The PDK used here is ASAP7 with modified .lib files: the timing, capacitance and power values were changed, while the .lef, .gds and wire RC files are unchanged. All results below are for the modified .lib, and differ from what the original PDK gives.

===== src/rtl/edge_row_packer_pkg.sv =====
// Shared constants, FSM encoding and row-word layout for the edge-detection
// result path.
package edge_row_packer_pkg;

  localparam int IMG_DIM    = 20;
  localparam int BIT_LENGTH = 5;
  localparam int ROW_W      = 5;
  localparam int FIFO_DEPTH = 2;

  typedef enum logic [1:0] {
    IDLE    = 2'd0,
    COLLECT = 2'd1,
    DRAIN   = 2'd2,
    DONE    = 2'd3
  } state_e;

  typedef struct packed {
    logic [ROW_W-1:0]   row_idx;
    logic [IMG_DIM-1:0] row_data;
  } row_word_t;

endpackage


===== src/rtl/edge_row_packer_row_fifo.sv =====
// Synchronous power-of-two FIFO for completed row words; a push into a full
// FIFO succeeds only when a pop frees the slot on the same edge.
module row_fifo #(
  parameter int WIDTH = 25,
  parameter int DEPTH = 2
) (
  input  logic             clk,
  input  logic             reset,
  input  logic             flush,
  input  logic             push,
  input  logic             pop,
  input  logic [WIDTH-1:0] din,
  output logic [WIDTH-1:0] dout,
  output logic             full,
  output logic             empty
);

  localparam int AW = (DEPTH > 1) ? $clog2(DEPTH) : 1;

  logic [WIDTH-1:0] mem_q [DEPTH];
  logic [AW-1:0]    wr_q, rd_q;
  logic [AW:0]      cnt_q;
  logic             do_push, do_pop;

  assign full    = (cnt_q == (AW+1)'(DEPTH));
  assign empty   = (cnt_q == '0);
  assign do_pop  = pop & ~empty;
  assign do_push = push & (~full | do_pop);
  assign dout    = mem_q[rd_q];

  // NOTE: sequential state uses non-blocking assignments so every register
  // samples pre-edge values, independent of process ordering.
  always_ff @(posedge clk or posedge reset) begin
    if (reset) begin
      wr_q  <= '0;
      rd_q  <= '0;
      cnt_q <= '0;
    end else if (flush) begin
      wr_q  <= '0;
      rd_q  <= '0;
      cnt_q <= '0;
    end else begin
      if (do_push) wr_q <= wr_q + 1'b1;
      if (do_pop)  rd_q <= rd_q + 1'b1;
      case ({do_push, do_pop})
        2'b10:   cnt_q <= cnt_q + 1'b1;
        2'b01:   cnt_q <= cnt_q - 1'b1;
        default: cnt_q <= cnt_q;
      endcase
    end
  end

  // NOTE: storage is not reset; an entry is only observable after a push.
  always_ff @(posedge clk) begin
    if (do_push && !flush) mem_q[wr_q] <= din;
  end

endmodule


===== src/rtl/edge_row_packer.sv =====
// Packs the serial edge stream into row words, buffers them and presents
// them on a valid/ready port with row index, frame-done and overflow.
module edge_row_packer
  import edge_row_packer_pkg::*;
#(
  parameter int IMG_DIM    = edge_row_packer_pkg::IMG_DIM,
  parameter int FIFO_DEPTH = edge_row_packer_pkg::FIFO_DEPTH,
  parameter int ROW_W      = edge_row_packer_pkg::ROW_W
) (
  input  logic               clk,
  input  logic               reset,
  input  logic               edge_in,
  input  logic               edge_valid,
  input  logic               frame_start,
  output logic [IMG_DIM-1:0] row_data,
  output logic [ROW_W-1:0]   row_idx,
  output logic               row_valid,
  input  logic               row_ready,
  output logic               frame_done,
  output logic               overflow
);

  localparam int CW = (IMG_DIM > 1) ? $clog2(IMG_DIM) : 1;
  localparam logic [CW-1:0]    COL_LAST = CW'(IMG_DIM - 1);
  localparam logic [ROW_W-1:0] ROW_LAST = ROW_W'(IMG_DIM - 1);

  state_e                   state_q, state_d;
  logic [CW-1:0]            col_q, col_d;
  logic [ROW_W-1:0]         row_q, row_d;
  logic [IMG_DIM-1:0]       shift_q, shift_d;
  logic                     ovf_q, ovf_d;
  logic                     capture, push, pop, flush, full, empty;
  logic [IMG_DIM+ROW_W-1:0] fifo_din, fifo_dout;

  // NOTE: every always_comb output gets a default first so no path can
  // leave it unassigned and infer a latch.
  always_comb begin
    state_d  = state_q;
    col_d    = col_q;
    row_d    = row_q;
    shift_d  = shift_q;
    ovf_d    = ovf_q;
    capture  = 1'b0;
    push     = 1'b0;
    flush    = 1'b0;
    fifo_din = '0;

    if (frame_start) begin
      flush   = 1'b1;
      state_d = COLLECT;
      col_d   = '0;
      row_d   = '0;
      shift_d = '0;
      ovf_d   = 1'b0;
      capture = edge_valid;
    end else begin
      case (state_q)
        IDLE: begin
          if (edge_valid) begin
            state_d = COLLECT;
            capture = 1'b1;
          end
        end
        COLLECT: capture = edge_valid;
        DRAIN:   if (empty) state_d = DONE;
        DONE:    state_d = IDLE;
        default: state_d = IDLE;
      endcase
    end

    // col_d/row_d already reflect a same-cycle restart, so a bit sampled
    // with frame_start lands in column 0 of row 0.
    if (capture) begin
      shift_d[col_d] = edge_in;
      if (col_d == COL_LAST) begin
        push     = 1'b1;
        fifo_din = {row_d, shift_d};
        col_d    = '0;
        if (full && !pop) ovf_d = 1'b1;
        if (row_d == ROW_LAST) begin
          row_d   = '0;
          state_d = DRAIN;
        end else begin
          row_d = row_d + 1'b1;
        end
      end else begin
        col_d = col_d + 1'b1;
      end
    end
  end

  always_ff @(posedge clk or posedge reset) begin
    if (reset) begin
      state_q <= IDLE;
      col_q   <= '0;
      row_q   <= '0;
      shift_q <= '0;
      ovf_q   <= 1'b0;
    end else begin
      state_q <= state_d;
      col_q   <= col_d;
      row_q   <= row_d;
      shift_q <= shift_d;
      ovf_q   <= ovf_d;
    end
  end

  row_fifo #(
    .WIDTH (IMG_DIM + ROW_W),
    .DEPTH (FIFO_DEPTH)
  ) u_row_fifo (
    .clk   (clk),
    .reset (reset),
    .flush (flush),
    .push  (push),
    .pop   (pop),
    .din   (fifo_din),
    .dout  (fifo_dout),
    .full  (full),
    .empty (empty)
  );

  assign row_valid  = ~empty;
  assign pop        = row_valid & row_ready;
  assign row_data   = empty ? '0 : fifo_dout[IMG_DIM-1:0];
  assign row_idx    = empty ? '0 : fifo_dout[IMG_DIM+ROW_W-1:IMG_DIM];
  assign frame_done = (state_q == DONE);
  assign overflow   = ovf_q;

endmodule


===== config.mk =====
export PLATFORM = asap7
export DESIGN_NAME = edge_row_packer
export DESIGN_NICKNAME = d
export VERILOG_FILES = /design/src/rtl/edge_row_packer_pkg.sv /design/src/rtl/edge_row_packer_row_fifo.sv /design/src/rtl/edge_row_packer.sv
export SDC_FILE = /design/constraint.sdc
export NUM_CORES = 1
export LEC_CHECK = 0
export ABC_AREA = 1
export BUFFER_PORTS_ARGS = -buffer_cell BUFx2_ASAP7_75t_R
export CORE_MARGIN = 1
export CORE_UTILIZATION = 27
export CORNER = TC
export DETAILED_ROUTE_END_ITERATION = 7
export MAX_ROUTING_LAYER = M5
export SETUP_SLACK_MARGIN = 20.0
export SKIP_LAST_GASP = 1
export SLEW_MARGIN = 5
export SYNTH_ARGS = -nofsm -noshare
export SYNTH_HDL_FRONTEND = slang
export SYNTH_HIERARCHICAL = 1
export SYNTH_MINIMUM_KEEP_SIZE = 0
export SYNTH_SLANG_ARGS = --single-unit
export TC_NLDM_LIB_FILES = /design/modified/asap7sc7p5t_AO_RVT_TT_nldm_211120.lib /design/modified/asap7sc7p5t_INVBUF_RVT_TT_nldm_220122.lib /design/modified/asap7sc7p5t_OA_RVT_TT_nldm_211120.lib /design/modified/asap7sc7p5t_SIMPLE_RVT_TT_nldm_211120.lib /design/modified/asap7sc7p5t_SEQ_RVT_TT_nldm_220123.lib

===== constraint.sdc =====
# times in ps, capacitances in fF
create_clock -name clk -period 530 [get_ports clk]
set_input_delay 26.5 -clock clk [delete_from_list [all_inputs] [get_ports clk]]
set_output_delay 26.5 -clock clk [all_outputs]
set_load 5 [all_outputs]

===== asap7_excerpts/config.mk =====
# Some lines of asap7/config.mk
# A value set with ?= is a default, which the design's own settings replace.
export DONT_USE_CELLS          = *x1p*_ASAP7* *xp*_ASAP7*
export DONT_USE_CELLS          += SDF* ICG*
export PLACE_DENSITY ?= 0.60
export MIN_ROUTING_LAYER       ?= M2
export MIN_CLK_ROUTING_LAYER   ?= M4
export MAX_ROUTING_LAYER       ?= M7

===== asap7_excerpts/tech.lef =====
# Some lines of asap7/lef/asap7_tech_1x_201209.lef
LAYER M2
  TYPE ROUTING ;
  DIRECTION HORIZONTAL ;
  WIDTH 0.018 ;
  PITCH 0.045 0.036 ;
END M2
LAYER M3
  TYPE ROUTING ;
  DIRECTION VERTICAL ;
  PITCH 0.036 ;
  WIDTH 0.018 ;
END M3
LAYER M4
  TYPE ROUTING ;
  DIRECTION HORIZONTAL ;
  PITCH 0.048 ;
  WIDTH 0.024 ;
END M4
LAYER M5
  TYPE ROUTING ;
  DIRECTION VERTICAL ;
  PITCH 0.048 ;
  WIDTH 0.024 ;
END M5
LAYER M6
  TYPE ROUTING ;
  DIRECTION HORIZONTAL ;
  PITCH 0.064 ;
  WIDTH 0.032 ;
END M6
LAYER M7
  TYPE ROUTING ;
  DIRECTION VERTICAL ;
  PITCH 0.064 ;
  WIDTH 0.032 ;
  TYPE ROUTING ;
  DIRECTION VERTICAL ;
END M7
# Some lines of asap7/lef/asap7sc7p5t_28_R_1x_220121a.lef
SITE asap7sc7p5t
  CLASS CORE ;
  SIZE 0.054 BY 0.270 ;
END asap7sc7p5t

===== asap7_excerpts/setRC.tcl =====
# Some lines of asap7/setRC.tcl
# kohm/um and fF/um, for estimates until the routed wires are extracted.
set_layer_rc -layer M2 -resistance 4.62311E-02 -capacitance 1.84542E-01
set_layer_rc -layer M3 -resistance 3.63251E-02 -capacitance 1.53955E-01
set_layer_rc -layer M4 -resistance 2.03083E-02 -capacitance 1.89434E-01
set_layer_rc -layer M5 -resistance 1.93005E-02 -capacitance 1.71593E-01
set_layer_rc -layer M6 -resistance 1.18619E-02 -capacitance 1.76146E-01
set_layer_rc -layer M7 -resistance 1.25311E-02 -capacitance 1.47030E-01
set_wire_rc -signal -resistance 3.23151E-02 -capacitance 1.73323E-01
set_wire_rc -clock -resistance 5.13971E-02 -capacitance 1.44549E-01

===== asap7_excerpts/modified/cells.lib =====
/* modified .lib: these are not the original PDK's values */
/* An excerpt, not the whole library; the values are the modified ones that the flow read. Cells:
   for some kinds of gate, the type with the most instances after synthesis of the first run. Some
   cells of the worst setup path after layout of the first run are included. Delay tables are given
   for some arcs of that path, cut to the rows and columns near its slews and loads. The other
   tables are samples, cut to their first index points. All files have the units and conditions of
   the first. Everything else is left out. */
/* /design/modified/asap7sc7p5t_AO_RVT_TT_nldm_211120.lib (modified) */
library (asap7sc7p5t_AO_RVT_TT_nldm_211120) {
  delay_model : table_lookup;
  capacitive_load_unit (1,ff);
  leakage_power_unit : "1pW";
  time_unit : "1ps";
  voltage_unit : "1V";
  nom_voltage : 0.7;
  lu_table_template (delay_template_7x7_x1) {
    variable_1 : input_net_transition;
    variable_2 : total_output_net_capacitance;
  }
  cell (AO21x1_ASAP7_75t_R) {
    area : 0.08748;
    leakage_power () {
      value : 208.693;
    }
    pin (Y) {
      direction : output;
      function : "(A1 * A2) + (B)";
      max_capacitance : 46.08;
      timing () {
        related_pin : "A1";
        timing_sense : positive_unate;
        timing_type : combinational;
        cell_rise (delay_template_7x7_x1) {
          index_1 ("5, 10");
          index_2 ("0.72, 1.44");
          values ( \
            "14.3042, 17.1118", \
            "15.2547, 18.0609" \
          );
        }
      }
    }
    pin (A1) {
      direction : input;
      capacitance : 0.689471;
    }
    pin (A2) {
      direction : input;
      capacitance : 0.706825;
    }
    pin (B) {
      direction : input;
      capacitance : 0.707714;
    }
  }
}
/* /design/modified/asap7sc7p5t_INVBUF_RVT_TT_nldm_220122.lib (modified) */
library (asap7sc7p5t_INVBUF_RVT_TT_nldm_211120) {
  lu_table_template (delay_template_7x7_x1) {
    variable_1 : input_net_transition;
    variable_2 : total_output_net_capacitance;
  }
  cell (BUFx2_ASAP7_75t_R) {
    area : 0.0729;
    leakage_power () {
      value : 163.711;
    }
    pin (Y) {
      direction : output;
      function : "A";
      max_capacitance : 92.16;
      timing () {
        related_pin : "A";
        timing_sense : positive_unate;
        timing_type : combinational;
        cell_rise (delay_template_7x7_x1) {
          index_1 ("10, 20");
          index_2 ("2.88, 5.76, 11.52");
          values ( \
            "20.001, 25.5428, 35.8996", \
            "22.9635, 28.3816, 38.7359" \
          );
        }
      }
    }
    pin (A) {
      direction : input;
      capacitance : 0.705248;
    }
  }
  cell (INVx1_ASAP7_75t_R) {
    area : 0.04374;
    leakage_power () {
      value : 118.177;
    }
    pin (Y) {
      direction : output;
      function : "!A";
      max_capacitance : 46.08;
      timing () {
        related_pin : "A";
        timing_sense : negative_unate;
        timing_type : combinational;
        cell_fall (delay_template_7x7_x1) {
          index_1 ("20, 40, 80");
          index_2 ("1.44, 2.88, 5.76");
          values ( \
            "14.3105, 19.6898, 29.6358", \
            "19.0702, 26.304, 37.5024", \
            "25.3782, 35.5204, 50.4425" \
          );
        }
      }
    }
    pin (A) {
      direction : input;
      capacitance : 0.669522;
    }
  }
}
/* /design/modified/asap7sc7p5t_OA_RVT_TT_nldm_211120.lib (modified) */
library (asap7sc7p5t_OA_RVT_TT_nldm_211120) {
  lu_table_template (delay_template_7x7_x1) {
    variable_1 : input_net_transition;
    variable_2 : total_output_net_capacitance;
  }
  power_lut_template (power_template_7x7_x1) {
    variable_1 : input_transition_time;
    variable_2 : total_output_net_capacitance;
  }
  cell (OAI21x1_ASAP7_75t_R) {
    area : 0.11664;
    leakage_power () {
      value : 229.739;
    }
    pin (Y) {
      direction : output;
      function : "(!A1 * !A2) + (!B)";
      max_capacitance : 46.08;
      timing () {
        related_pin : "A1";
        timing_sense : negative_unate;
        timing_type : combinational;
        cell_rise (delay_template_7x7_x1) {
          index_1 ("5, 10, 20");
          index_2 ("0.72, 1.44, 2.88");
          values ( \
            "10.9515, 13.9723, 19.9674", \
            "12.5595, 15.6106, 21.6436", \
            "15.8949, 19.1044, 25.1584" \
          );
        }
      }
      internal_power () {
        related_pin : "B";
        when : "(!A1 * A2)";
        rise_power (power_template_7x7_x1) {
          index_1 ("5, 10");
          index_2 ("0.72, 1.44");
          values ( \
            "0.336616, 0.340231", \
            "0.326811, 0.333359" \
          );
        }
      }
    }
    pin (A1) {
      direction : input;
      capacitance : 0.956664;
    }
    pin (A2) {
      direction : input;
      capacitance : 0.819147;
    }
    pin (B) {
      direction : input;
      capacitance : 1.07559;
    }
  }
}
/* /design/modified/asap7sc7p5t_SIMPLE_RVT_TT_nldm_211120.lib (modified) */
library (asap7sc7p5t_SIMPLE_RVT_TT_nldm_211120) {
  lu_table_template (delay_template_7x7_x1) {
    variable_1 : input_net_transition;
    variable_2 : total_output_net_capacitance;
  }
  power_lut_template (power_template_7x7_x1) {
    variable_1 : input_transition_time;
    variable_2 : total_output_net_capacitance;
  }
  cell (AND2x2_ASAP7_75t_R) {
    area : 0.08748;
    leakage_power () {
      value : 262.125;
    }
    pin (Y) {
      direction : output;
      function : "(A * B)";
      max_capacitance : 92.16;
      timing () {
        related_pin : "B";
        timing_sense : positive_unate;
        timing_type : combinational;
        cell_rise (delay_template_7x7_x1) {
          index_1 ("160, 320");
          index_2 ("1.44, 2.88, 5.76");
          values ( \
            "51.0557, 55.5132, 62.8684", \
            "63.301, 68.3798, 76.0977" \
          );
        }
      }
    }
    pin (A) {
      direction : input;
      capacitance : 0.420494;
    }
    pin (B) {
      direction : input;
      capacitance : 0.4579;
    }
  }
  cell (NAND2x1_ASAP7_75t_R) {
    area : 0.08748;
    leakage_power () {
      value : 119.519;
    }
    pin (Y) {
      direction : output;
      function : "(!A) + (!B)";
      max_capacitance : 46.08;
      timing () {
        related_pin : "B";
        timing_sense : negative_unate;
        timing_type : combinational;
        cell_rise (delay_template_7x7_x1) {
          index_1 ("40, 80, 160");
          index_2 ("1.44, 2.88");
          values ( \
            "20.4862, 27.1964", \
            "27.9338, 37.0243", \
            "38.4852, 50.9804" \
          );
        }
      }
      internal_power () {
        related_pin : "B";
        rise_power (power_template_7x7_x1) {
          index_1 ("5, 10");
          index_2 ("0.72, 1.44, 2.88");
          values ( \
            "0.255941, 0.266123, 0.274369", \
            "0.245872, 0.253849, 0.263076" \
          );
        }
      }
    }
    pin (A) {
      direction : input;
      capacitance : 0.851557;
    }
    pin (B) {
      direction : input;
      capacitance : 0.851685;
    }
  }
  cell (NOR2x1_ASAP7_75t_R) {
    area : 0.08748;
    leakage_power () {
      value : 111.605;
    }
    pin (Y) {
      direction : output;
      function : "(!A * !B)";
      max_capacitance : 46.08;
      timing () {
        related_pin : "A";
        timing_sense : negative_unate;
        timing_type : combinational;
        cell_rise (delay_template_7x7_x1) {
          index_1 ("5, 10, 20");
          index_2 ("0.72, 1.44");
          values ( \
            "10.1608, 13.2324", \
            "11.8069, 14.9027", \
            "14.4205, 17.8654" \
          );
        }
      }
    }
    pin (A) {
      direction : input;
      capacitance : 0.86117;
    }
    pin (B) {
      direction : input;
      capacitance : 0.874775;
    }
  }
  cell (OR3x1_ASAP7_75t_R) {
    area : 0.08748;
    leakage_power () {
      value : 156.083;
    }
    pin (Y) {
      direction : output;
      function : "(A) + (B) + (C)";
      max_capacitance : 46.08;
      timing () {
        related_pin : "A";
        timing_sense : positive_unate;
        timing_type : combinational;
        cell_rise (delay_template_7x7_x1) {
          index_1 ("5, 10, 20");
          index_2 ("0.72, 1.44, 2.88");
          values ( \
            "11.1759, 13.7466, 18.6318", \
            "12.5835, 15.1493, 20.0422", \
            "14.9985, 17.5705, 22.4688" \
          );
        }
      }
    }
    pin (A) {
      direction : input;
      capacitance : 0.721641;
    }
    pin (B) {
      direction : input;
      capacitance : 0.674736;
    }
    pin (C) {
      direction : input;
      capacitance : 0.675085;
    }
  }
  cell (TIEHIx1_ASAP7_75t_R) {
    area : 0.04374;
    leakage_power () {
      value : 1.65721;
    }
    pin (H) {
      direction : output;
      function : "1";
    }
  }
  cell (XNOR2x2_ASAP7_75t_R) {
    area : 0.16038;
    leakage_power () {
      value : 305.133;
    }
    pin (Y) {
      direction : output;
      function : "(A * B) + (!A * !B)";
      max_capacitance : 92.16;
      timing () {
        related_pin : "A";
        timing_sense : positive_unate;
        timing_type : combinational;
        when : "B";
        cell_rise (delay_template_7x7_x1) {
          index_1 ("5, 10");
          index_2 ("1.44, 2.88");
          values ( \
            "25.4723, 29.7711", \
            "26.8153, 31.1136" \
          );
        }
      }
    }
    pin (A) {
      direction : input;
      capacitance : 0.865663;
    }
    pin (B) {
      direction : input;
      capacitance : 0.83691;
    }
  }
}
/* /design/modified/asap7sc7p5t_SEQ_RVT_TT_nldm_220123.lib (modified) */
library (asap7sc7p5t_SEQ_RVT_TT_nldm_220123) {
  lu_table_template (delay_template_7x7) {
    variable_1 : input_net_transition;
    variable_2 : total_output_net_capacitance;
  }
  power_lut_template (passive_power_template_7x1) {
    variable_1 : input_transition_time;
  }
  cell (DFFASRHQNx1_ASAP7_75t_R) {
    area : 0.37908;
    pin (QN) {
      direction : output;
      function : "IQN";
      max_capacitance : 46.08;
      timing () {
        related_pin : "CLK";
        timing_sense : non_unate;
        timing_type : rising_edge;
        cell_fall (delay_template_7x7) {
          index_1 ("20, 40");
          index_2 ("2.88, 5.76, 11.52, 23.04");
          values ( \
            "96.8903, 114.889, 143.861, 195.818", \
            "104.485, 122.489, 151.482, 203.399" \
          );
        }
      }
    }
    pin (CLK) {
      direction : input;
      capacitance : 0.435125;
    }
    pin (D) {
      direction : input;
      capacitance : 0.527978;
    }
    pin (RESETN) {
      direction : input;
      capacitance : 0.695403;
    }
    pin (SETN) {
      direction : input;
      capacitance : 1.01468;
    }
    ff (IQN,IQNN) {
      clear : "!SETN";
      clocked_on : "CLK";
      next_state : "!D";
      preset : "!RESETN";
    }
  }
  cell (DFFHQNx1_ASAP7_75t_R) {
    area : 0.2916;
    leakage_power () {
      value : 266.495;
    }
    pin (QN) {
      direction : output;
      function : "IQN";
      max_capacitance : 46.08;
    }
    pin (CLK) {
      direction : input;
      capacitance : 0.446252;
      internal_power () {
        when : "(!D * !QN)";
        fall_power (passive_power_template_7x1) {
          index_1 ("5, 10, 20");
          values ( \
            "0.453331, 0.45062, 0.44596" \
          );
        }
      }
    }
    pin (D) {
      direction : input;
      capacitance : 0.525293;
    }
    ff (IQN,IQNN) {
      clocked_on : "CLK";
      next_state : "!D";
    }
  }
}

(results with the modified .lib)
Cells and area after synthesis of the first run, for the excerpt's cell types --
Cells by type:
- NAND2x1 | number 121, area 10.585 µm²
- INVx1 | number 107, area 4.680 µm²
- NOR2x1 | number 72, area 6.299 µm²
- OAI21x1 | number 71, area 8.281 µm²
- DFFHQNx1 | number 50, area 14.580 µm²
- AO21x1 | number 46, area 4.024 µm²
- DFFASRHQNx1 | number 36, area 13.647 µm²
- OR3x1 | number 32, area 2.799 µm²
- AND2x2 | number 27, area 2.362 µm²
- BUFx2 | number 25, area 1.822 µm²
- TIEHIx1 | number 2, area 0.087 µm²
- XNOR2x2 | number 1, area 0.160 µm²
- other types (20) | number 106, area 13.880 µm²
- all cells | number 696, area 83.208 µm²

Cell delays on the worst setup path of the routed design of the first run --
Loads are pin plus wire capacitance. Wire resistance can move a delay away from a plain table lookup.
Start of the path: path kind register -> output, clock arrival at the launching flip-flop 60.8 ps
Arcs:
- DFFASRHQNx1 | timing arc CLK -> QN, edge in and out rise -> fall, wire delay to the input 0.0 ps, input slew 26.3 ps, fanout 6, load capacitance 6.85 fF, arc delay 122.3 ps, output arrival 183.2 ps
- NAND2x1 | timing arc B -> Y, edge in and out fall -> rise, wire delay to the input 0.7 ps, input slew 87.9 ps, fanout 2, load capacitance 1.58 fF, arc delay 29.9 ps, output arrival 213.8 ps
- INVx1 | timing arc A -> Y, edge in and out rise -> fall, wire delay to the input 0.1 ps, input slew 33.0 ps, fanout 5, load capacitance 4.60 fF, arc delay 30.1 ps, output arrival 243.9 ps
- INVx1 | timing arc A -> Y, edge in and out fall -> rise, wire delay to the input 0.3 ps, input slew 41.5 ps, fanout 26, load capacitance 16.71 fF, arc delay 85.4 ps, output arrival 329.6 ps
- AND2x2 | timing arc B -> Y, edge in and out rise -> rise, wire delay to the input 9.9 ps, input slew 173.6 ps, fanout 1, load capacitance 0.88 fF, arc delay 50.3 ps, output arrival 389.9 ps
- BUFx2 | timing arc A -> Y, edge in and out rise -> rise, wire delay to the input 0.1 ps, input slew 16.4 ps, fanout 1, load capacitance 5.27 fF, arc delay 26.1 ps, output arrival 416.1 ps
End of the path: data arrival time 416.7 ps, required time 503.5 ps, setup slack 86.8 ps

(results with the modified .lib)
==> results of run 1 <==
## layer usage
metal / vias to the layer above / global-route usage / routed length (µm)
M3: 149 / 0.0932 / 710
M1: 2237 / - / -
M4: 28 / 0.0111 / 69
M6: 0 / - / 0
M7: - / - / 0
M2: 2960 / 0.122 / 694
M5: 0 / 0.0129 / 25
## critical path, delay by kind of cell, from the launching register on
| kind | cells | cell delay (ps) |
|---|---|---|
| buf+inv | 3 | 142 |
| simple gates | 2 | 80 |
| flops | 1 | 122 |
## how the worst max path moves through the flow
stage                                             end  cells after the start                             from  slack (ps)
floorplan           u_row_fifo/mem_q[0][16]$_DFFE_PP_                     10  u_row_fifo/cnt_q[0]$_DFFE_PP0P_         172
global placement    u_row_fifo/mem_q[0][12]$_DFFE_PP_                      9  u_row_fifo/cnt_q[0]$_DFFE_PP0P_         115
detailed placement  u_row_fifo/mem_q[0][12]$_DFFE_PP_                      8                      frame_start         113
CTS                                       row_data[9]                      5  u_row_fifo/cnt_q[0]$_DFFE_PP0P_          78
global route                             row_data[12]                      5  u_row_fifo/cnt_q[0]$_DFFE_PP0P_          60
finish                                    row_data[9]                      5  u_row_fifo/cnt_q[0]$_DFFE_PP0P_          87
## per-stage QoR
step / util / area [µm²] / hold WS (ps) / setup slack (ps)
floorplan: - / 84.7 / 5.67 / 172
global placement: 0.293 / 88.6 / 24.3 / 115
detailed placement: 0.293 / 88.6 / 25.4 / 113
CTS: 0.300 / 90.6 / 5.01 / 77.8
global route: 0.300 / 90.6 / 5.35 / 59.7
finish: 0.300 / 90.6 / 7.92 / 86.8
## state kept, by name (all words and copies together), names as in the netlist
signal / flops
shift_q: 19
overflow: 1
u_row_fifo/mem_q: 50
u_row_fifo/wr_q: 1
u_row_fifo/cnt_q: 2
state_q: 2
col_q: 5
row_q: 5
u_row_fifo/rd_q: 1
## power groups by stage
| stage | logic, µW | registers (µW) | clock network (µW) |
|---|---|---|---|
| after global routing | 38.0 | 130 | 119 |
| after global placement | 35.0 | 135 | 0 |
| after floorplan | 31.4 | 134 | 0 |
| final | 35.7 | 130 | 110 |
| after detailed placement | 35.2 | 135 | 0 |
| after CTS | 36.0 | 130 | 113 |
## cells in the final DEF, fill, tap and decap left out, types with 2 or more instances in the layout
| master | n |
|---|---|
| AND2x2 | 27 |
| AND3x1 | 4 |
| AO21x1 | 46 |
| AOI211x1 | 3 |
| AOI21x1 | 14 |
| BUFx2 | 39 |
| BUFx3 | 6 |
| BUFx4 | 9 |
| DFFASRHQNx1 | 36 |
| DFFHQNx1 | 50 |
| INVx1 | 106 |
| INVx2 | 5 |
| INVx3 | 3 |
| INVx5 | 2 |
| NAND2x1 | 121 |
| NAND2x2 | 15 |
| NAND3x1 | 15 |
| NOR2x1 | 72 |
| NOR2x2 | 5 |
| NOR3x1 | 11 |
| OA21x2 | 2 |
| OAI21x1 | 71 |
| OAI22x1 | 4 |
| OR2x2 | 12 |
| OR3x1 | 32 |
| OR4x1 | 2 |
| TIEHIx1 | 36 |
## kinds of logic after synthesis
| group | after synthesis |
|---|---|
| flip-flops | 86 |
| XOR/XNOR | 2 |
| other | 2 |
| AO/OA/AOI/OAI | 141 |
| AND/OR/NAND/NOR | 319 |
| buffers and inverters | 146 |
## area by class of cell
cell class                      instances  area (µm²)
Fill cell                            1457         212
Multi-Input combinational cell        462        47.1
Sequential cell                        86        28.2
Inverter                              111        4.93
Tap cell                              128        3.73
Timing Repair Buffer                   46        3.51
Tie cell                               36        1.57
Clock buffer                           10        1.04
Clock inverter                          6       0.510
==> results.txt, run 1 <==
- The run finished with clean final reports.
- Of the available clock period, the critical path in the final layout requires 0.836.
- Post-detailed-route via-to-cell ratio: 6.07
- Power density of the placed cells: 3040 nW/µm²
- Synth top area cells: DFFHQNx1, DFFASRHQNx1, NAND2x1, OAI21x1, NOR2x1
- Number of instances resized during post-cts repair: 0
* Deepest level of the CTS H-tree: 3
- Of the total power, combinational logic draws 0.130.
- In the synthesized netlist the dominant register cell turns out to be DFFHQNx1.
- Cell area after technology mapping: 83.2 µm²
* Drc violations: 0
- The Yosys step of the flow raised 33 warnings.
- Post-synth top cells: NAND2x1, INVx1, NOR2x1, OAI21x1, DFFHQNx1
- Post-route ant nets: 0
- Launch point of the worst hold path: row_ready
* Worst Hold Depth: 4
* Remaining global-route overflow: 0
- Endpoints failing setup: 0
- Of the total power, the share spent switching nets is 0.372.
- The die is 19.6 µm tall.
- Counting distinct cell types in the post-synthesis netlist gives 32.
- The internal power of the cells totals 173 µW.
- Number of antenna repair diodes: 0
- Routed via count: 5374
- The startpoint identified for the worst register-to-register timing path is u_row_fifo/cnt_q[0]$_DFFE_PP0P_.
- XOR/XNOR Fraction of Synth Area: 0.00385
- The total area inside the core boundary comes to 302 µm².
* CP Capture Type: output port
- Gate count of the mapped netlist: 696
* End of the worst register-to-register path: u_row_fifo/mem_q[1][11]$_DFFE_PP_
- Kind of start point of the critical path: flop
- Highest cell delay on the worst timing path: 122 ps
- The setup check on the worst reg-to-reg path leaves a slack of 95 ps.
- For the worst setup path, the data required time is 503 ps.
- TritonCTS clock tree: built
* Top cell type's share of synthesized area: 0.175
- Summed over all layers, the routed wires come to 1.50 mm.
- Synth-to-Final Area Change: 8.92%
- Number of clock sinks: 86
- Peak supply drop: 0.971 mV
* CP max-delay cell: DFFASRHQNx1
- Entering global routing, the biggest net connects 77 pins.
* Port Buffer Count: 33
- Summing internal, switching and leakage power gives 275 µW.
- Clock latency at the later pin of the worst-skew pair: 61 ps
* Number of cell rows: 64
* Leak pwr: 0.109 µW
- Synth area leader: DFFHQNx1
* Post-route insts no fill: 885
* Endpoint, Worst Hold: overflow$_DFF_PP0_
- Combinational family with the most area after synthesis: simple AND/OR/NAND/NOR gates
- Clock root buffer: BUFx4
- Final Hold Viols: 0
- Unrepaired setup endpoints after global routing: no
* Clock power frac: 0.400
- First-pass GRT wire length: 2.43 mm
- Final Max Tran Viols: 0
- Summed over all nets, the half-perimeter wirelength after detailed placement is 1.04 mm.
* Slew of the pin with the lowest slew margin: 234 ps
- Summed over all failing endpoints, the final setup total negative slack is 0 ps.
- Slew headroom: 0.270
* Number of buffers inserted for hold repair after clock tree synthesis: 6
- Counting the buffers created by CTS gives 9.
* Share of flip-flops with an asynchronous set or reset after synthesis: 0.419
* Adder-cell share of the synthesized area: 0
- # placed instances: 863
- Count of buffers added by post-CTS timing repair for setup: 0
- X dimension of the die: 19.6 µm
- The clock arrives with 4.83 ps of skew.
* Routed wire per std cell: 1.69 µm
- Ordered list of cells on the worst path: NAND2x1, INVx1, INVx1, AND2x2, BUFx2
- Sequential share of power: 0.470
- Of the total synthesized cell area, the portion taken by AND, OR, NAND and NOR gates is 0.378.
- In the final layout, the share of cells above drive strength 1 is 0.174.
- Overall die area: 382 µm²
- Timing would allow up to 2260 MHz.
* Power dissipated by switching net loads: 102 µW
- The compound-gate portion of the synthesized area came to 0.185.
- For this block, the initial DRC count from the detailed router was 129.
- By startpoint and endpoint, the worst setup path is classified as reg2out.
- Min cycle time layout: 443 ps
- For this run, the total global-route usage over all layers was measured as 0.0640.
- After the last flow step, the layout net total stands at 758.
- Worst-path clk slew: 26 ps
- Counting cells, the worst reg-to-reg path comes to 9.
* Max-Cap Viols: 0
- Number of global-route vias before repair: 4926
- CP dominant cell by count: INVx1
* Ports: 34
- Total of flip-flops plus latches after synthesis: 86
* Worst Hold Class: in2reg
- In this run the worst path has a maximum fanout of 26.
* Drt first pass iters: 2
- Averaged over all synthesized cells, the footprint is 0.120 µm².
- Initial Util: 0.275
- Most frequent cell after synthesis: NAND2x1
* Sequential-to-total area share from yosys stat: 0.339
- Final RePlAce weighted congestion: 0.585
* Max Root-Sink Buffers: 2
- Critical Path AT: 417 ps
(Power assumes the default switching activity.)
==> run 2: changes to the inputs <==
Clock period 530 ps to 425 ps, I/O delays scaled along.
(results with the modified .lib)
==> results.txt, run 2 (synthesis gave the netlist of run 1 again) <==
* Slew headroom: 0.411 (was 0.270)
- The worst clock skew on the final layout came to 5.13 ps (was 4.83 ps).
- Sw Share: 0.380 (was 0.372)
* All-Layer GR Usage: 0.0630 (was 0.0640)
- The max capacitance violation total is 0 (unchanged).
* Port Buffer Count: 33 (unchanged)
- The effective utilization at floorplan was 0.275 (unchanged).
* Number of flip-flops under the largest register name: 50 (unchanged)
- Post-detailed-route via-to-cell ratio: 6.06 (was 6.07)
- Result of the run: complete, no violations (unchanged).
- Clock root buffer: BUFx4 (unchanged)
- The most frequent standard cell in the layout excluding fill and tap cells is NAND2x1 (unchanged).
- The routability-driven placement congestion ratio came to 0.569 (was 0.585).
* Total placed instance area: 89.3 µm² (was 88.6 µm²)
- The maximum number of pins on one net before global-route repair was 77 (unchanged).
* Count of buffers added by post-CTS timing repair for setup: 0 (unchanged)
* TritonCTS clock tree: built (unchanged)
- Ratio of final minimum period to clock period: 0.942
- First-pass GRT wire length: 2.42 mm (was 2.43 mm)
- Endpoints failing setup: 0 (unchanged)
- The count of filler cells inserted in the layout came to 1463 (was 1457).
- Drc violations: 0 (unchanged)
* Deepest level of the CTS H-tree: 3 (unchanged)
- The sequential share of power came to 0.464 (was 0.470).
* Highest cell delay on the worst timing path: 101 ps (was 122 ps)
- The final routed wire length divided by cell count was 1.65 µm (was 1.69 µm).
- The final count of pins violating max slew is 0 (unchanged).
* Drt first pass iters: 2 (unchanged)
* Internal power of the cells: 215 µW (was 173 µW)
- Max Root-Sink Buffers: 2 (unchanged)
- Largest register by flop count: u_row_fifo/mem_q (unchanged)
- Ports: 34 (unchanged)
- The post-detailed-route count of antenna-violating nets is 0 (unchanged).
* Final total negative setup slack: 0 ps (unchanged)
- The data arrival time of the worst path was 446 ps (was 417 ps).
- The antenna diode count is 0 (unchanged).
- The number of nets in the layout came to 767 (was 758).
- The worst IR drop on VDD was 1.33 mV (was 0.971 mV).
* Slew of the pin with the lowest slew margin: 188 ps (was 234 ps)
* Overall die area: 382 µm² (unchanged)
- Routed via count: 5418 (was 5374)
- Power density of the placed cells: 3790 nW/µm² (was 3040 nW/µm²)
- Placeable core area: 302 µm² (unchanged)
- Ordered list of cells on the worst path: INVx1, AOI21x1, NAND2x1, NOR2x2, NAND2x2, BUFx6f, OAI21x1, NAND2x2 (was NAND2x1, INVx1, INVx1, AND2x2, BUFx2)
- Required @ worst endpoint: 471 ps (was 503 ps)
- Unrepaired setup endpoints after global routing: no (unchanged).
- Leading registers by flop count: u_row_fifo/mem_q (50), shift_q (19) (unchanged)
* CP Capture Type: flop (was output port)
* Clock power frac: 0.401 (was 0.400)
- Worst setup path category: reg2reg (was reg2out)
- The clock transition time at the flip-flop clock pins of the worst setup and hold paths was 26 ps (about the same).
- The power share of the combinational group came to 0.135 (was 0.130).
- Die Span Y: 19.6 µm (unchanged)
- Max Freq: 2500 MHz
* Synth-to-Final Area Change: 10.1% (was 8.92%)
* Worst Hold Class: in2reg (unchanged)
- X dimension of the die: 19.6 µm (unchanged)
* Number of clock sinks: 86 (unchanged)
- Clock latency at the later pin of the worst-skew pair: 62 ps (was 61 ps)
* CP dominant cell by count: NAND2x2 (was INVx1)
- The net switching power came to 132 µW (was 102 µW).
- Hpwl dp: 1.05 mm (was 1.04 mm)
* Number of clock buffers inserted by TritonCTS: 9 (unchanged)
- Kind of start point of the critical path: flop (unchanged)
- The standard cell with the maximum stage delay on the critical path is DFFASRHQNx1 (unchanged).
* Total wirelength of the detailed-routed design: 1.47 mm (was 1.50 mm)
- The proportion of layout cells with a drive suffix above 1 is 0.185 (was 0.174).
- Commonest cells after routing, fill and taps aside: NAND2x1, INVx1, NOR2x1 (unchanged)
- CP max FO: 76 (was 26)
- After layout, the minimum clock period comes to 400 ps.
- Final non-filler cell area: 91.6 µm² (was 90.6 µm²)
* Remaining global-route overflow: 0 (unchanged)
- The via count of the first global-routing pass came to 4809 (was 4926).
* Drt initial violations: 86 (was 129)
- Leak pwr: 0.111 µW (was 0.109 µW)
- Number of cell rows: 64 (unchanged)
- The number of hold violations in the final report is 0 (unchanged).
run 2: cell count changes in the layout (fill, tap and decap cells not counted), moves of 2 or more:
| cell | before | now |
|---|---|---|
| BUFx2 | 39 | 42 |
| BUFx3 | 6 | 9 |
| BUFx6f | 1 | 4 |
| INVx4 | 1 | 4 |
| INVx3 | 3 | 1 |
| INVx5 | 2 | 0 |
| INVx6 | 0 | 2 |
run 2: stage by stage:
| stage | hold WS [ps] | util | worst slack [ps] | instances | power (µW) |
|---|---|---|---|---|---|
| CTS | 0.479 | 0.303 | 22.2 | 894 | 351 |
| global placement | 19.6 | 0.296 | 55.2 | 869 | 213 |
| finish | 2.81 | 0.303 | 24.6 | 894 | 347 |
| floorplan | 0.416 | - | 67.1 | 730 | 207 |
| detailed placement | 20.5 | 0.296 | 48.6 | 869 | 213 |
| global route | 1.32 | 0.303 | 24.1 | 894 | 360 |
run 2: power groups by stage:
stage                     logic (µW)  clock network (µW)  registers [µW]
final                           46.9                 139             161
after detailed placement        45.9                   0             167
after CTS                       47.4                 143             161
after global placement          45.6                   0             167
after floorplan                 39.1                   0             168
after global routing            50.0                 149             161
run 2: cell type report:
class | instances | area [µm²] | share of cell area
Inverter | 111 | 4.94 | 0.0540
Clock buffer | 9 | 0.919 | 0.0100
Tie cell | 36 | 1.57 | 0.0172
Clock inverter | 7 | 0.656 | 0.00716
Sequential cell | 86 | 28.2 | 0.308
Tap cell | 128 | 3.73 | 0.0408
Timing Repair Buffer | 55 | 4.43 | 0.0484
Multi-Input combinational cell | 462 | 47.1 | 0.514
run 2: repair_timing:
item,4_1_cts,5_1_grt
resized for setup,0,1
hold endpoints to repair,49,0
setup endpoints to repair,0,25
hold buffers,9,0
run 2: critical path: cells and delay by family (launching register included):
kind,cells,cell delay (ps)
AOI/OAI and AO/OA,2,49
buffers and inverters,2,69
DFF,1,101
and+or+nand+nor,4,110
run 2: path summary, 6_finish.rpt:
kind                            cells after the start                         startpoint                                 to  slack, ps
worst max register to register                      8               state_q[1]$_DFF_PP0_  u_row_fifo/mem_q[0][11]$_DFFE_PP_         25
max in group asynchronous                           6                              reset               shift_q[9]$_DFF_PP0_        366
worst max-delay path                                8               state_q[1]$_DFF_PP0_  u_row_fifo/mem_q[0][11]$_DFFE_PP_         25
worst min-delay path                                4                         edge_valid              shift_q[12]$_DFF_PP0_          3
worst min register to register                      3  u_row_fifo/mem_q[0][24]$_DFFE_PP_  u_row_fifo/mem_q[0][24]$_DFFE_PP_         75
min in group asynchronous                           6                              reset    u_row_fifo/cnt_q[0]$_DFFE_PP0P_          4
run 2: routing by layer:
metal / global-route usage / wire length (µm)
M3: 0.0907 / 699
M5: 0.0125 / 26
M4: 0.0119 / 70
M2: 0.121 / 675
M6: - / 0
M7: - / 0
==> run 3: changes to the inputs <==
Settings changed: MAX_ROUTING_LAYER M5 to not set.
(results with the modified .lib)
==> results.txt, run 3 (synthesis gave the netlist of run 1 again) <==
- The maximum number of pins on one net before global-route repair came to 77 (unchanged).
- Clock root buffer: BUFx4 (unchanged)
* PnR Total Power: 348 µW (was 347 µW)
- The final count of pins violating max slew was 0 (unchanged).
- Post-detailed-route via-to-cell ratio: 6.01 (was 6.06)
- Post-route ant nets: 0 (unchanged)
- The critical path startpoint category is a flop (unchanged).
* Max-Cap Viols: 0 (unchanged)
- The number of hold violations in the final report came to 0 (unchanged).
* Drc violations: 0 (unchanged)
* Number of clock buffers inserted by TritonCTS: 9 (unchanged)
- The maximum buffer depth of the clock tree was 2 (unchanged).
- Commonest cells after routing, fill and taps aside: NAND2x1, INVx1, NOR2x1 (unchanged)
* M2 track demand over resource: 0.123 (was 0.121)
- Commonest non-fill, non-tap cell in the layout: NAND2x1 (unchanged)
- The M4 demand-to-capacity share in global routing was 0.0102 (was 0.0119).
* Worst setup path category: reg2reg (unchanged)
- The number of I/O port buffers is 33 (unchanged).
* Setup slack of the critical path after layout: 31.4 ps (was 24.6 ps)
- The DRC violation total after the first TritonRoute iteration is 150 (was 86).
- Routed length on M3: 693 µm (was 699 µm)
- The insertion delay to the later sink of the worst-skew pair came to 61 ps (was 62 ps).
* Drt first pass iters: 3 (was 2)
- Required @ worst endpoint: 471 ps (about the same)
* Remaining global-route overflow: 0 (unchanged)
- Number of global-route vias before repair: 4932 (was 4809)
- Number of antenna repair diodes: 0 (unchanged)
* Placeable core area: 302 µm² (unchanged)
* Routed wire per std cell: 1.66 µm (was 1.65 µm)
* CP max-delay cell: DFFASRHQNx1 (unchanged)
- Power density of the placed cells: 3800 nW/µm² (was 3790 nW/µm²)
- Hold WS: 2.52 ps (was 2.81 ps)
* Number of clock sinks: 86 (unchanged)
- The critical-path maximum fanout is 76 (unchanged).
* Die Span Y: 19.6 µm (unchanged)
- The length in cells of the worst reg-to-reg path was 8 (unchanged).
- The net switching power was 133 µW (was 132 µW).
* Leading registers by flop count: u_row_fifo/mem_q (50), shift_q (19) (unchanged)
- The final core utilization was 0.303 (unchanged).
- Worst Hold Depth: 4 (unchanged)
* Highest cell delay on the worst timing path: 100 ps (was 101 ps)
- Clock power frac: 0.403 (was 0.401)
- Hpwl dp: 1.06 mm (was 1.05 mm)
- First-pass GRT wire length: 2.45 mm (was 2.42 mm)
- M2 wire length: 689 µm (was 675 µm)
- The cell repeated most along the worst path is NAND2x2 (unchanged).
- The path class of the lowest-slack min-delay path is in2reg (unchanged).
* Deepest level of the CTS H-tree: 3 (unchanged)
- Initial Util: 0.275 (unchanged)
* Number of cell rows: 64 (unchanged)
- The proportion of layout cells with a drive suffix above 1 came to 0.185 (unchanged).
* Slew headroom: 0.424 (was 0.411)
* Endpoint, Worst Hold: shift_q[12]$_DFF_PP0_ (unchanged)
* End of the worst register-to-register path: u_row_fifo/mem_q[0][11]$_DFFE_PP_ (unchanged)
- Synth-to-Final Area Change: 10.1% (unchanged)
- Number of flip-flops under the largest register name: 50 (unchanged)
- The capturing element type of the critical path was a flop (unchanged).
* Overall die area: 382 µm² (unchanged)
- The worst IR drop on VDD was 1.12 mV (was 1.33 mV).
- The leakage power figure came to 0.111 µW (about the same).
- Combinational share of power: 0.135 (about the same)
- The setup slack of the worst register-to-register path came to 31 ps (was 25 ps).
- Ordered list of cells on the worst path: INVx1, AOI21x1, NAND2x1, NOR2x2, NAND2x2, BUFx6f, OAI21x1, NAND2x2 (unchanged)
* Unrepaired setup endpoints after global routing: no (unchanged)
* Result of the run: complete, no violations (unchanged)
- Most Used Layer, Global Route: M2 (unchanged)
- Sequential share of power: 0.462 (was 0.464)
- The register with the most flip-flops was u_row_fifo/mem_q (unchanged).
- The net switching fraction of the power was 0.383 (was 0.380).
- GR M3 Demand/Resource: 0.0927 (was 0.0907)
* Slew of the pin with the lowest slew margin: 184 ps (was 188 ps)
- The count of boundary I/O pins came to 34 (unchanged).
- Ratio of final minimum period to clock period: 0.926 (was 0.942)
- The final number of setup-violating endpoints was 0 (unchanged).
* Routed via count: 5375 (was 5418)
- The upper clock frequency limit came to 2540 MHz (was 2500 MHz).
* Launch point of the worst hold path: edge_valid (unchanged)
* Final total negative setup slack: 0 ps (unchanged)
* M4 layer wire length in the routed design: 67 µm (was 70 µm)
- All-Layer GR Usage: 0.0491 (was 0.0630)
- The CTS tree was built (unchanged).
- The number of nets in the layout is 767 (unchanged).
- The post-CTS repair timing setup buffer count is 0 (unchanged).
* Final RePlAce weighted congestion: 0.528 (was 0.569)
- Total wirelength of the detailed-routed design: 1.48 mm (was 1.47 mm)
* Layout Skew: 4.52 ps (was 5.13 ps)
- The startpoint of the worst register-to-register path was state_q[1]$_DFF_PP0_ (unchanged).
* Internal power of the cells: 215 µW (about the same)
- The clock transition time at the flip-flop clock pins of the worst setup and hold paths came to 27 ps (was 26 ps).
- The die outline width was 19.6 µm (unchanged).
* Setup Slack @ Placement: 47.8 ps (was 48.6 ps)
* Critical Path AT: 440 ps (was 446 ps)
- The minimum period implied by the final worst setup slack is 394 ps (was 400 ps).
[run 3: power groups by stage]
stage | registers [µW] | logic (µW) | clock network (µW)
finish | 161 | 46.9 | 141
global route | 161 | 50.3 | 150
CTS | 161 | 47.6 | 143
detailed placement | 167 | 46.1 | 0
global placement | 167 | 45.7 | 0
floorplan | 168 | 39.1 | 0
[run 3: how the worst max path moves through the flow]
stage | startpoint | endpoint | slack (ps) | cells past startpoint
global route | state_q[1]$_DFF_PP0_ | u_row_fifo/mem_q[0][11]$_DFFE_PP_ | 29 | 8
CTS | state_q[1]$_DFF_PP0_ | u_row_fifo/mem_q[0][11]$_DFFE_PP_ | 51 | 8
detailed placement | state_q[1]$_DFF_PP0_ | u_row_fifo/mem_q[0][11]$_DFFE_PP_ | 48 | 8
finish | state_q[1]$_DFF_PP0_ | u_row_fifo/mem_q[0][11]$_DFFE_PP_ | 31 | 8
global placement | state_q[1]$_DFF_PP0_ | u_row_fifo/mem_q[0][11]$_DFFE_PP_ | 56 | 8
floorplan | u_row_fifo/cnt_q[0]$_DFFE_PP0P_ | u_row_fifo/mem_q[0][16]$_DFFE_PP_ | 67 | 10
[run 3: worst max-delay path, delay by kind of cell, from the launching register on]
| family | cells | cell delay, ps |
|---|---|---|
| buffers and inverters | 2 | 72 |
| AND/OR/NAND/NOR | 4 | 110 |
| AO/OA/AOI/OAI | 2 | 48 |
| flip-flops | 1 | 100 |
[run 3: through the flow]
stage,instance area (µm²),std cells
after floorplan,84.7,730
after global placement,89.3,869
after detailed placement,89.3,869
after CTS,91.6,894
after global routing,91.6,894
final,91.6,894
[run 3: area by class of cell]
cell class	count	area (µm²)
Clock buffer	9	0.919
Clock inverter	7	0.656
Fill cell	1429	211
Inverter	111	4.94
Multi-Input combinational cell	462	47.1
Sequential cell	86	28.2
Tap cell	128	3.73
Tie cell	36	1.57
Timing Repair Buffer	55	4.43
[run 3: routing by layer]
metal,vias to the layer above,part of all wire
M1,2256,-
M2,2958,0.47
M3,136,0.47
M4,25,0.045
M5,0,0.020
M6,0,0
M7,-,0
[run 3: timing repair]
item | 4_1_cts | 5_1_grt
endpoints found under the hold margin | 48 | 0
hold buffers | 9 | 0
endpoints found under the setup margin | 5 | 0
resized for setup | 1 | 0
